<file path="src/rtl/led_bar_pkg.sv">
// rtl/led_bar_pkg.sv - shared types and thermometer encoder for the LED bar controller
//
// Purpose: command, display-mode and FSM state encodings plus the
// level-to-bar thermometer function used by led_bar_ctrl.
// Ports: none (package).

package led_bar_pkg;

  typedef enum logic [1:0] {
    OP_SET_LEVEL = 2'b00,
    OP_SET_MODE  = 2'b01,
    OP_ALARM_ON  = 2'b10,
    OP_ALARM_OFF = 2'b11
  } cmd_op_e;

  typedef enum logic {
    STEADY = 1'b0,
    BLINK  = 1'b1
  } mode_e;

  typedef enum logic {
    NORMAL = 1'b0,
    ALARM  = 1'b1
  } state_e;

  // Widest bar the encoder can produce; callers size-cast down to N_LED.
  localparam int unsigned THERMO_MAX = 32;

  // Lowest lvl bits set, e.g. lvl=3 -> ...0111.
  function automatic logic [THERMO_MAX-1:0] thermo(input int unsigned lvl);
    if (lvl >= THERMO_MAX) begin
      return '1;
    end
    return (32'd1 << lvl) - 32'd1;
  endfunction

endpackage

</file>
<file path="src/rtl/led_bar_ctrl_divider.sv">
// rtl/led_bar_ctrl_divider.sv - free-running blink timebase for the LED bar controller
//
// Purpose: counts 0..BLINK_HALF-1 forever and toggles the blink phase on wrap.
// Ports:
//   clk   in   system clock
//   rst   in   synchronous active-high reset
//   tick  out  combinational, high in the cycle whose closing edge wraps the counter
//   phase out  registered blink phase, toggles on the wrapping edge

module blink_divider #(
  parameter int unsigned BLINK_HALF = 25_000_000
) (
  input  logic clk,
  input  logic rst,
  output logic tick,
  output logic phase
);

  localparam int unsigned CW = $clog2(BLINK_HALF);

  logic [CW-1:0] cnt_q;

  // Combinational so the top can fold the upcoming phase into its
  // output register on the same edge the phase itself toggles.
  assign tick = (cnt_q == CW'(BLINK_HALF - 1));

  always_ff @(posedge clk) begin
    if (rst) begin
      cnt_q <= '0;
      phase <= 1'b0;
    end else if (tick) begin
      cnt_q <= '0;
      phase <= ~phase;
    end else begin
      cnt_q <= cnt_q + 1'b1;
    end
  end

endmodule

</file>
<file path="src/rtl/led_bar_ctrl.sv">
// rtl/led_bar_ctrl.sv - LED bar-graph and alarm indicator for the lock panel
//
// Purpose: latches level/mode from single-cycle commands, drives a thermometer
// bar (steady or blinking) and an alarm state that flashes all LEDs and clears
// on command or after ALARM_TICKS blink half-periods.
// Ports:
//   clk         in   system clock
//   rst         in   synchronous active-high reset
//   cmd_valid   in   command strobe
//   cmd_op      in   [1:0] opcode (SET_LEVEL, SET_MODE, ALARM_ON, ALARM_OFF)
//   cmd_arg     in   [LW-1:0] level, or bit 0 = blink enable
//   led         out  [N_LED-1:0] registered bar output
//   alarm       out  registered alarm flag
//   blink_phase out  registered blink phase

module led_bar_ctrl
  import led_bar_pkg::*;
#(
  parameter int unsigned N_LED       = 4,
  parameter int unsigned BLINK_HALF  = 25_000_000,
  parameter int unsigned ALARM_TICKS = 20,
  localparam int unsigned LW         = $clog2(N_LED + 1)
) (
  input  logic             clk,
  input  logic             rst,
  input  logic             cmd_valid,
  input  logic [1:0]       cmd_op,
  input  logic [LW-1:0]    cmd_arg,
  output logic [N_LED-1:0] led,
  output logic             alarm,
  output logic             blink_phase
);

  // Counter only needs to reach ALARM_TICKS-1: the tick that would take it
  // to ALARM_TICKS is the exit edge itself.
  localparam int unsigned TW      = (ALARM_TICKS > 1) ? $clog2(ALARM_TICKS) : 1;
  localparam int unsigned TO_LAST = (ALARM_TICKS > 0) ? ALARM_TICKS - 1 : 0;

  logic             tick;
  logic             phase_q;
  logic             phase_d;
  cmd_op_e          op;

  state_e           state_q, state_d;
  mode_e            mode_q, mode_d;
  logic [LW-1:0]    level_q, level_d;
  logic [TW-1:0]    to_q, to_d;
  logic [N_LED-1:0] led_q, led_d;
  logic             alarm_q, alarm_d;
  logic [N_LED-1:0] bar;

  blink_divider #(
    .BLINK_HALF(BLINK_HALF)
  ) u_divider (
    .clk  (clk),
    .rst  (rst),
    .tick (tick),
    .phase(phase_q)
  );

  // Phase value that will be visible after this edge; led follows it with no lag.
  assign phase_d = phase_q ^ tick;
  assign op      = cmd_op_e'(cmd_op);

  always_ff @(posedge clk) begin
    if (rst) begin
      state_q <= NORMAL;
      mode_q  <= STEADY;
      level_q <= '0;
      to_q    <= '0;
      led_q   <= '0;
      alarm_q <= 1'b0;
    end else begin
      state_q <= state_d;
      mode_q  <= mode_d;
      level_q <= level_d;
      to_q    <= to_d;
      led_q   <= led_d;
      alarm_q <= alarm_d;
    end
  end

  always_comb begin
    state_d = state_q;
    mode_d  = mode_q;
    level_d = level_q;
    to_d    = to_q;
    bar     = '0;
    alarm_d = 1'b0;
    led_d   = '0;

    // Timeout is evaluated first so a same-cycle command overrides it:
    // ALARM_ON restarts the count, ALARM_OFF exits either way.
    if (state_q == ALARM && tick) begin
      if (ALARM_TICKS != 0 && to_q == TW'(TO_LAST)) begin
        state_d = NORMAL;
      end else begin
        to_d = to_q + 1'b1;
      end
    end

    if (cmd_valid) begin
      case (op)
        OP_SET_LEVEL: level_d = (cmd_arg > LW'(N_LED)) ? LW'(N_LED) : cmd_arg;
        OP_SET_MODE:  mode_d  = cmd_arg[0] ? BLINK : STEADY;
        OP_ALARM_ON: begin
          state_d = ALARM;
          to_d    = '0;
        end
        OP_ALARM_OFF: state_d = NORMAL;
        default: ;
      endcase
    end

    // Outputs are built from next-state values so a level change landing on
    // the alarm-exit edge is shown immediately.
    bar     = N_LED'(thermo(32'(level_d)));
    alarm_d = (state_d == ALARM);
    if (alarm_d) begin
      led_d = {N_LED{phase_d}};
    end else if (mode_d == BLINK) begin
      led_d = bar & {N_LED{phase_d}};
    end else begin
      led_d = bar;
    end
  end

  assign led         = led_q;
  assign alarm       = alarm_q;
  assign blink_phase = phase_q;

endmodule
</file>
<file path="config.mk">
export PLATFORM = ihp-sg13g2
export DESIGN_NAME = led_bar_ctrl
export DESIGN_NICKNAME = d
export VERILOG_FILES = /design/src/rtl/led_bar_pkg.sv /design/src/rtl/led_bar_ctrl_divider.sv /design/src/rtl/led_bar_ctrl.sv
export SDC_FILE = /design/constraint.sdc
export NUM_CORES = 1
export LEC_CHECK = 0
export ABC_AREA = 1
export BUFFER_PORTS_ARGS = -buffer_cell sg13g2_buf_2
export CORE_MARGIN = 20
export CORE_UTILIZATION = 40
export CTS_BUF_LIST = sg13g2_buf_8 sg13g2_buf_16
export DETAILED_ROUTE_END_ITERATION = 6
export PLACE_DENSITY_LB_ADDON = 0.3
export SLEW_MARGIN = 0
export SYNTH_ARGS = -nofsm -noshare
export SYNTH_HDL_FRONTEND = slang
export SYNTH_HIERARCHICAL = 1
export SYNTH_SLANG_ARGS = --single-unit
</file>
<file path="constraint.sdc">
create_clock -name clk -period 3.2 [get_ports clk]
set_input_delay 0.64 -clock clk [delete_from_list [all_inputs] [get_ports clk]]
set_output_delay 0.64 -clock clk [all_outputs]
set_load 0.01 [all_outputs]
</file>
# Word-level counts from Yosys, hierarchy flattened
# Index checks and enable logic that the tools add are counted.
# Widths: inputs -> output; s select.
[op_classes]
n_eq_ne = 5
n_reduce_logical = 3
n_lt_le_gt_ge = 1
bitwise_logic = 3
n_shift = 1
muxes = 16
add_sub_neg = 3
[ops]
columns = ["cell", "count"]
rows = [
  ["$add 25x1->25 const B", 1],
  ["$eq 25x25->1 const B", 1],
  ["$mux 5", 4],
  ["$mux 3", 3],
  ["$mux 4", 2],
  ["$mux 1", 6],
  ["$add 5x1->5 const B", 1],
  ["$eq 5x5->1 const B", 1],
  ["$and 4x4->4", 1],
  ["$eq 2x2->1 const B", 2],
  ["$shl 1x3->4 const A", 1],
  ["$sub 4x1->4 const B", 1],
  ["$gt 3x3->1 const B", 1],
  ["$eq 2x1->1 const B", 1],
  ["$logic_not 2->1", 1],
  ["$pmux 1 s2", 1],
  ["$reduce_or 2->1", 1],
  ["$logic_and 1x1->1", 1],
  ["$not 1->1", 1],
  ["$xor 1x1->1", 1],
]
[totals]
in_bits = 8
elab_cells = 39
register_bits = 40

# Logic depth before layout (Yosys ltp)
# Gate-level depths: netlist of the first run.
[depth]
depth_word = 9
ltp_mapped = 15
ltp_nobuf = 15

# Cells and area by module
# The synthesis of the first run kept the hierarchy.
[by_module_without_submodules]
columns = ["mod", "seq_area_each_um2", "cells_each", "n_inst", "area_each_um2"]
rows = [
  ["blink_divider", 1273.7, 148, 1, 2273.4],
  ["led_bar_ctrl", 685.8, 85, 1, 1317.2],
]

# Least setup slack after synthesis of the first run
# Ideal clock, no wire load.
[synth_path]
path_kind = "flip-flop to flip-flop"
startpoint = "reg u_divider.cnt_q[0]"
endpoint = "reg u_divider.cnt_q[20]"
required_ns = 3.082
arrival_time_ns = 1.288
setup_slack_ns = 1.794
stages_incl_launch_ff = 10
synth_period_minus_slack_ns = 1.406
n_path_buf = 0
cell_sequence = "dfrbpq_1 -> nand2_2 -> nor3_2 -> nand4_1 -> nor3_2 -> nand4_1 -> nor3_2 -> nand2_1 -> nand2b_1 -> and3_1"
[synth_between]
elab_chain_len = 2
elab_cells_between_ends = 3
classes_between = "add/sub (1); eq/ne (1); reduce/logical (1)"
[synth_lines]
columns = ["item", "line", "text"]
rows = [
  ["start: declaration", "led_bar_ctrl_divider.sv:21", "logic [CW-1:0] cnt_q;"],
  ["start signal: assignment", "led_bar_ctrl_divider.sv:35", "cnt_q <= cnt_q + 1'b1;"],
  ["branches (longest 2 deep; another with $add 25x1->25)", "n/a", ""],
]
# Parallel ways; which one is timed is not known.
# A chain may end at the register's enable or synchronous reset.

# Final worst setup path of the first run
# Same ends and word-level chain as after synthesis.

==> results of run 1 <==
==> per-layer routing <==
layer	up-vias	routed length [µm]
Metal1	868	-
Metal2	600	2640
Metal3	12	2000
Metal4	0	55
Metal5	-	0
==> worst reg2reg max path, delay by kind of cell, from the launching register on <==
kind             cells  stage delay, ps
AND/OR/NAND/NOR      9            1350
flip-flops           1             200
==> cell families after synthesis <==
logic type	synth area share
and+or+nand+nor	0.327
xor gates and xnor gates	0.0121
AOI/OAI and AO/OA	0.0450
DFF	0.546
other	0.00404
buffers and inverters	0.0657
==> stage by stage <==
stage	util	cells	total power [W]	instance area (µm²)	hold slack, ps
2_1_floorplan	-	271	0.000715	3870	258
3_3_place_gp	0.466	286	0.000725	4000	273
3_5_place_dp	0.466	286	0.000726	4000	272
4_1_cts	0.491	295	0.00106	4210	281
5_1_grt	0.491	295	0.00108	4210	296
6_report	0.491	295	0.00105	4210	278
==> power breakdown <==
group / total (W) / switching, W / internal (W)
logic: 0.0000325 / 0.0000210 / 0.0000115
clock network: 0.000330 / 0.000124 / 0.000206
registers: 0.000688 / 0.00000182 / 0.000686
==> how the worst min path moves through the flow <==
| stage | end | slack (ps) | cells past startpoint |
|---|---|---|---|
| 3_5_place_dp | u_divider/cnt_q[0]$_SDFF_PP0_ | 270 | 1 |
| 6_report | u_divider/cnt_q[0]$_SDFF_PP0_ | 280 | 1 |
| 5_1_grt | u_divider/cnt_q[0]$_SDFF_PP0_ | 300 | 1 |
| 4_1_cts | u_divider/cnt_q[0]$_SDFF_PP0_ | 280 | 1 |
| 3_3_place_gp | u_divider/cnt_q[0]$_SDFF_PP0_ | 270 | 1 |
| 2_1_floorplan | u_divider/cnt_q[0]$_SDFF_PP0_ | 260 | 1 |
==> registers in the layout, summed over array words and instances, names as in the netlist <==
| name | cells |
|---|---|
| u_divider/cnt_q | 25 |
| to_q | 5 |
| led | 4 |
| level_q | 3 |
| alarm | 1 |
| mode_q | 1 |
| u_divider/phase | 1 |
==> cell type report <==
class,count,area (µm²)
sequential,40,1960
fill,527,4370
tie,40,290
inverter,40,229
timing repair buffer,16,140
multi-input combinational,150,1380
clock buffer,9,212
==> cells in the mapped netlist <==
library cell / number
buf_1: 1
o21ai_1: 6
nor2b_2: 3
xnor2_1: 3
nand4_1: 7
nor2_1: 31
nand2b_2: 2
nand2_2: 7
inv_1: 36
nor2b_1: 5
a21oi_1: 9
nor4_1: 3
and2_1: 2
nand2_1: 24
inv_4: 1
dfrbpq_1: 40
a22oi_1: 1
tiehi: 2
nand2b_1: 3
nor3_2: 4
inv_2: 3
nor3_1: 23
nand3_1: 10
nor2_2: 4
and3_1: 2
a21oi_2: 1
==> flow_summary_export.csv, run 1 <==
group,metric,value,unit
synth,synth_top_area_frac,0.546,
worst_setup_path,cp.buffers_inverters,0,
clock_tree,htreeDepth,3,
floorplan,initial_core_util,0.419,
layout,drive_above_1_share,0.159,
global_route,grt_max_degree,9,
global_route,grt.overflow.total,0,
worst_setup_path,required,3250,ps
worst_setup_path,cp-end-kind,"flip-flop",
clock_tree,numCtsBuffers,9,
global_route,use_metal3,0.0599,
layout,final_cell_mix,"dfrbpq_1, tiehi, inv_1",
place,io_buffers,13,
worst_setup_path,cpMaxStageDelayCell,"nor3_2",
synth,synth_area_leader_cell,"dfrbpq_1",
floorplan,die_w,135,µm
clock_tree,clk_latency,170,ps
synth,ys_types,26,
routing,drc,0,
sta,fanout_violations,0,
sta,rsz0062_at_grt,"false",
sta,max-slew-margin-rel,0.892,
place,dp_slack,1520,ps
place,gp_congestion,0.453,
worst_setup_path,cp.depth,9,
clock_tree,cts.sinks,40,
synth,syn_avg_cell_area,15.4,µm²
worst_setup_path,r2r_end,"u_divider/cnt_q[20]$_SDFF_PP0_",
worst_setup_path,slowest_delay,240,ps
clock_tree,clkTransAtPathRegs,30,ps
sta,setup_tns,0,ps
floorplan,dieArea,0.0182,mm²
sta,fmax,607,MHz
synth,yosysWarnings,4,
routing,finalWirelength,4.69,mm
global_route,busiest_layer,"Metal2",
worst_setup_path,path_class,"flip-flop to flip-flop",
clock_tree,cts-root-buf,"buf_8",
floorplan,ios,14,
layout,nNetsFinal,305,
routing,vias,1480,
sta,finalClockSkew,2.54,ps
sta,period_minus_slack,1650,ps
worst_setup_path,cp_cell_sequence,"nand2_2, nor3_2, nand4_1, nor3_2, nand4_1, nor3_2, nand2_1, nand2b_1, and3_1",
floorplan,core_area,0.00858,mm²
synth,ys_seq_area_frac,0.546,
flow_run,maxCapViolCount,0,
power,leakage,285,nW
worst_setup_path,cp_common_cell,"nor3_2",
global_route,antenna_found_initial,0,
clock_tree,cts_tree,"built",
layout,num_antenna_cells,0,
sta,drv_slew,0,
sta,setup_viol,0,
sta,worst_slew_pin_slew,270,ps
synth,netlist_area,0.00359,mm²
worst_setup_path,r2r-start,"u_divider/cnt_q[0]$_SDFF_PP0_",
min_path,holdCritPathClass,"flip-flop to flip-flop",
worst_setup_path,critPathLaunch,"u_divider/cnt_q[0]$_SDFF_PP0_",
power,p_per_area,249,mW/mm²
global_route,track_usage,0.0391,
worst_setup_path,worstPathMaxFanout,7,
worst_setup_path,crit_family,"simple AND/OR/NAND/NOR gates",
clock_tree,cts_hold_buf,0,
worst_setup_path,critPathLaunchType,"flip-flop",
sta,fin_ws,1550,ps
synth,ys_top_cells_by_area,"dfrbpq_1, nor2_1, nor3_1",
global_route,grt_use_metal2,0.102,
sta,fin_crit_sh,0.515,
global_route,grt_pass1_wl,7.86,mm
routing,viasPerCell,5.02,
floorplan,rows,24,
routing,routedWlPerCell,15.9,µm
global_route,grt_pass1_vias,1511,
outcome,status,"finished, final reports clean",
min_path,min_from,"u_divider/cnt_q[0]$_SDFF_PP0_",
sta,finalHoldViolations,0,
clock_tree,cts.repair.resized,0,
worst_setup_path,arrival,1700,ps
floorplan,die_h,135,µm
synth,synth_cells,233,
floorplan,taps,0,
clock_tree,post-cts-setup-buffers,0,
clock_tree,ctsLongestPathBuffers,2,
synth,synth-seq-cells,40,
layout,area_growth,17.3,%
routing,drtIter0Drc,66,
global_route,use_metal4,0,
routing,ant_nets,0,
routing,drt_first_pass_iters,4,
power,ir_drop,0.00164,V
place,dpl.hpwl,3.70,mm
worst_setup_path,ff2ff_path_depth,9,
worst_setup_path,reg2reg_slack,1550,ps
worst_setup_path,endpoint,"u_divider/cnt_q[20]$_SDFF_PP0_",
Note: power is estimated with default switching activity, not from simulation.
==> inputs of run 2 (changes only) <==
- ABC_AREA: 1 -> 0
- clock period: 3.2 -> 1.56 ns (I/O delays scaled with it)
==> run 2 against run 1 <==
- maximum frequency rose by 14%
- worst setup slack got worse by 1400 ps
- clock skew grew 0.55 ps
- clock power is 110% higher
- global-route usage increased by 0.88 points
- via count up 29%
- critical path depth fell by 1
- first-iteration DRC count up 130%
- sequential share of layout area shrank 5.8 points
- utilization shrank 0.89 points
- cell area is 14% higher
- combinational power grew 110%
==> flow_summary_export.csv, run 2 <==
group,metric,value,unit
sta,worst_slew_pin_slew,251,ps
worst_setup_path,r2r-start,"u_divider/cnt_q[20]$_SDFF_PP0_",
clock_tree,clk_latency,170,ps
sta,fanout_violations,0,
synth,synth-seq-cells,40,
synth,netlist_area,0.00417,mm²
floorplan,ios,14,
sta,setup_tns,0,ps
global_route,grt_max_degree,9,
layout,drive_above_1_share,0.0923,
synth,ys_types,30,
clock_tree,cts_hold_buf,0,
layout,final_cell_mix,"tiehi, dfrbpq_1, buf_1",
sta,finalClockSkew,3.09,ps
routing,ant_nets,0,
global_route,track_usage,0.0479,
synth,yosysWarnings,4,
layout,fillers,605,
layout,num_antenna_cells,0,
global_route,grt.overflow.total,0,
worst_setup_path,required,1600,ps
synth,synth-main-ff-cell,"dfrbpq_1",
worst_setup_path,ff2ff_path_depth,8,
global_route,grt_pass1_wl,11.1,mm
synth,yosys-top-cells-count,"dfrbpq_1, nor3_1, o21ai_1",
layout,nNetsFinal,335,
worst_setup_path,critPathLaunchType,"flip-flop",
flow_run,maxCapViolCount,0,
power,p_per_area,448,mW/mm²
global_route,antenna_found_initial,0,
layout,multiInputGateArea,0.00198,mm²
synth,ys_top_cells_by_area,"dfrbpq_1, nor3_1, xnor2_1",
place,io_buffers,13,
place,gp_congestion,0.453,
sta,period_minus_slack,1450,ps
outcome,status,"finished, final reports clean",
global_route,grt_pass1_vias,1985,
clock_tree,clkTransAtPathRegs,30,ps
clock_tree,cts-root-buf,"buf_8",
worst_setup_path,endpoint,"led[2]$_SDFF_PP0_",
sta,rsz0062_at_grt,"false",
floorplan,initial_core_util,0.417,
floorplan,core_area,0.0100,mm²
floorplan,die_h,142,µm
clock_tree,htreeDepth,3,
sta,fin_crit_sh,0.927,
worst_setup_path,critPathLaunch,"u_divider/cnt_q[20]$_SDFF_PP0_",
routing,routedWlPerCell,20.0,µm
routing,vias,1914,
routing,drt_first_pass_iters,4,
layout,top_register,"u_divider/cnt_q",
synth,synth_cells,252,
synth,ys_seq_area_frac,0.470,
sta,finalHoldViolations,0,
power,ir_drop,0.00271,V
floorplan,rows,26,
worst_setup_path,cp-end-kind,"flip-flop",
synth,syn_avg_cell_area,16.5,µm²
routing,drc,0,
worst_setup_path,r2r_end,"led[2]$_SDFF_PP0_",
layout,area_growth,15.7,%
routing,finalWirelength,6.51,mm
synth,synth_top_area_frac,0.470,
place,dpl.hpwl,5.03,mm
worst_setup_path,path_class,"flip-flop to flip-flop",
min_path,holdCritPathClass,"input pin to flip-flop",
sta,setup_viol,0,
synth,synth_area_leader_cell,"dfrbpq_1",
sta,drv_slew,0,
floorplan,dieArea,0.0202,mm²
synth,yosysMostFrequentCell,"dfrbpq_1",
worst_setup_path,worstPathMaxFanout,7,
clock_tree,numCtsBuffers,9,
place,dp_slack,18.9,ps
floorplan,die_w,142,µm
clock_tree,cts.sinks,40,
sta,max-slew-margin-rel,0.900,
sta,holdWs,300,ps
power,leakage,339,nW
clock_tree,ctsLongestPathBuffers,2,
clock_tree,cts_tree,"built",
sta,fmax,692,MHz
sta,fin_ws,114,ps
layout,largest_reg_flops,25,
worst_setup_path,arrival,1490,ps
worst_setup_path,reg2reg_slack,110,ps
layout,seq_area,0.00196,mm²
routing,drtIter0Drc,154,
layout,final_common_cell,"tiehi",
routing,viasPerCell,5.89,
floorplan,taps,0,
## run 2: report_power, final
group          internal [W]  switching (W)
logic             0.0000261      0.0000423
registers           0.00141     0.00000686
clock network      0.000423       0.000256
total               0.00186       0.000305
## run 2: stage by stage
step	power, W	utilization	cells	cell area [µm²]
2_1_floorplan	0.00147	-	290	4450
5_1_grt	0.00222	0.482	325	4820
6_report	0.00216	0.482	325	4820
3_5_place_dp	0.00149	0.459	315	4590
3_3_place_gp	0.00149	0.459	315	4590
4_1_cts	0.00218	0.481	324	4810
## run 2: timing repair
| item | 4_1_cts | 5_1_grt |
|---|---|---|
| resized for setup | 1 | 3 |
| setup buffers | 0 | 1 |
| pin swaps | 0 | 3 |
| setup endpoints to repair | 1 | 4 |
## run 2: per-layer routing
| metal | global-route usage | vias to the layer above | wire length (µm) |
|---|---|---|---|
| Metal1 | - | 1060 | - |
| Metal2 | 0.125 | 834 | 3660 |
| Metal3 | 0.0725 | 20 | 2800 |
| Metal4 | 0.000235 | 0 | 46 |
| Metal5 | 0 | - | 0 |
## run 2: final cells by class
type	count	share of cell area
multi-input cells	186	0.412
flip-flops and latches	40	0.407
repair buffers	40	0.0659
tie cells	40	0.0602
clock buffers	9	0.0440
inverters	10	0.0113
## run 2: logic make-up after synthesis
| family | share of synthesized area |
|---|---|
| xor gates and xnor gates | 0.0592 |
| and+or+nand+nor | 0.304 |
| muxes | 0.0131 |
| DFF | 0.470 |
| buffers and inverters | 0.0527 |
| AOI/OAI and AO/OA | 0.0976 |
| other | 0.00348 |
## run 2: worst min path at each step
stage / start / to / slack, ps / cells after the start
floorplan: level_q[1]$_SDFF_PP0_ / level_q[1]$_SDFF_PP0_ / 270 / 2
global placement: level_q[1]$_SDFF_PP0_ / level_q[1]$_SDFF_PP0_ / 290 / 2
detailed placement: level_q[1]$_SDFF_PP0_ / level_q[1]$_SDFF_PP0_ / 300 / 2
CTS: rst / level_q[1]$_SDFF_PP0_ / 290 / 2
global route: rst / level_q[1]$_SDFF_PP0_ / 310 / 2
finish: rst / level_q[1]$_SDFF_PP0_ / 300 / 2
## run 2: critical path, stage by stage (launching register included)
cell and delay [ps]:
dfrbpq_2 200, and3_2 170, and4_1 180, and4_2 200, buf_2 110, inv_1 70
a22oi_1 110, nand4_1 160, a21oi_1 100
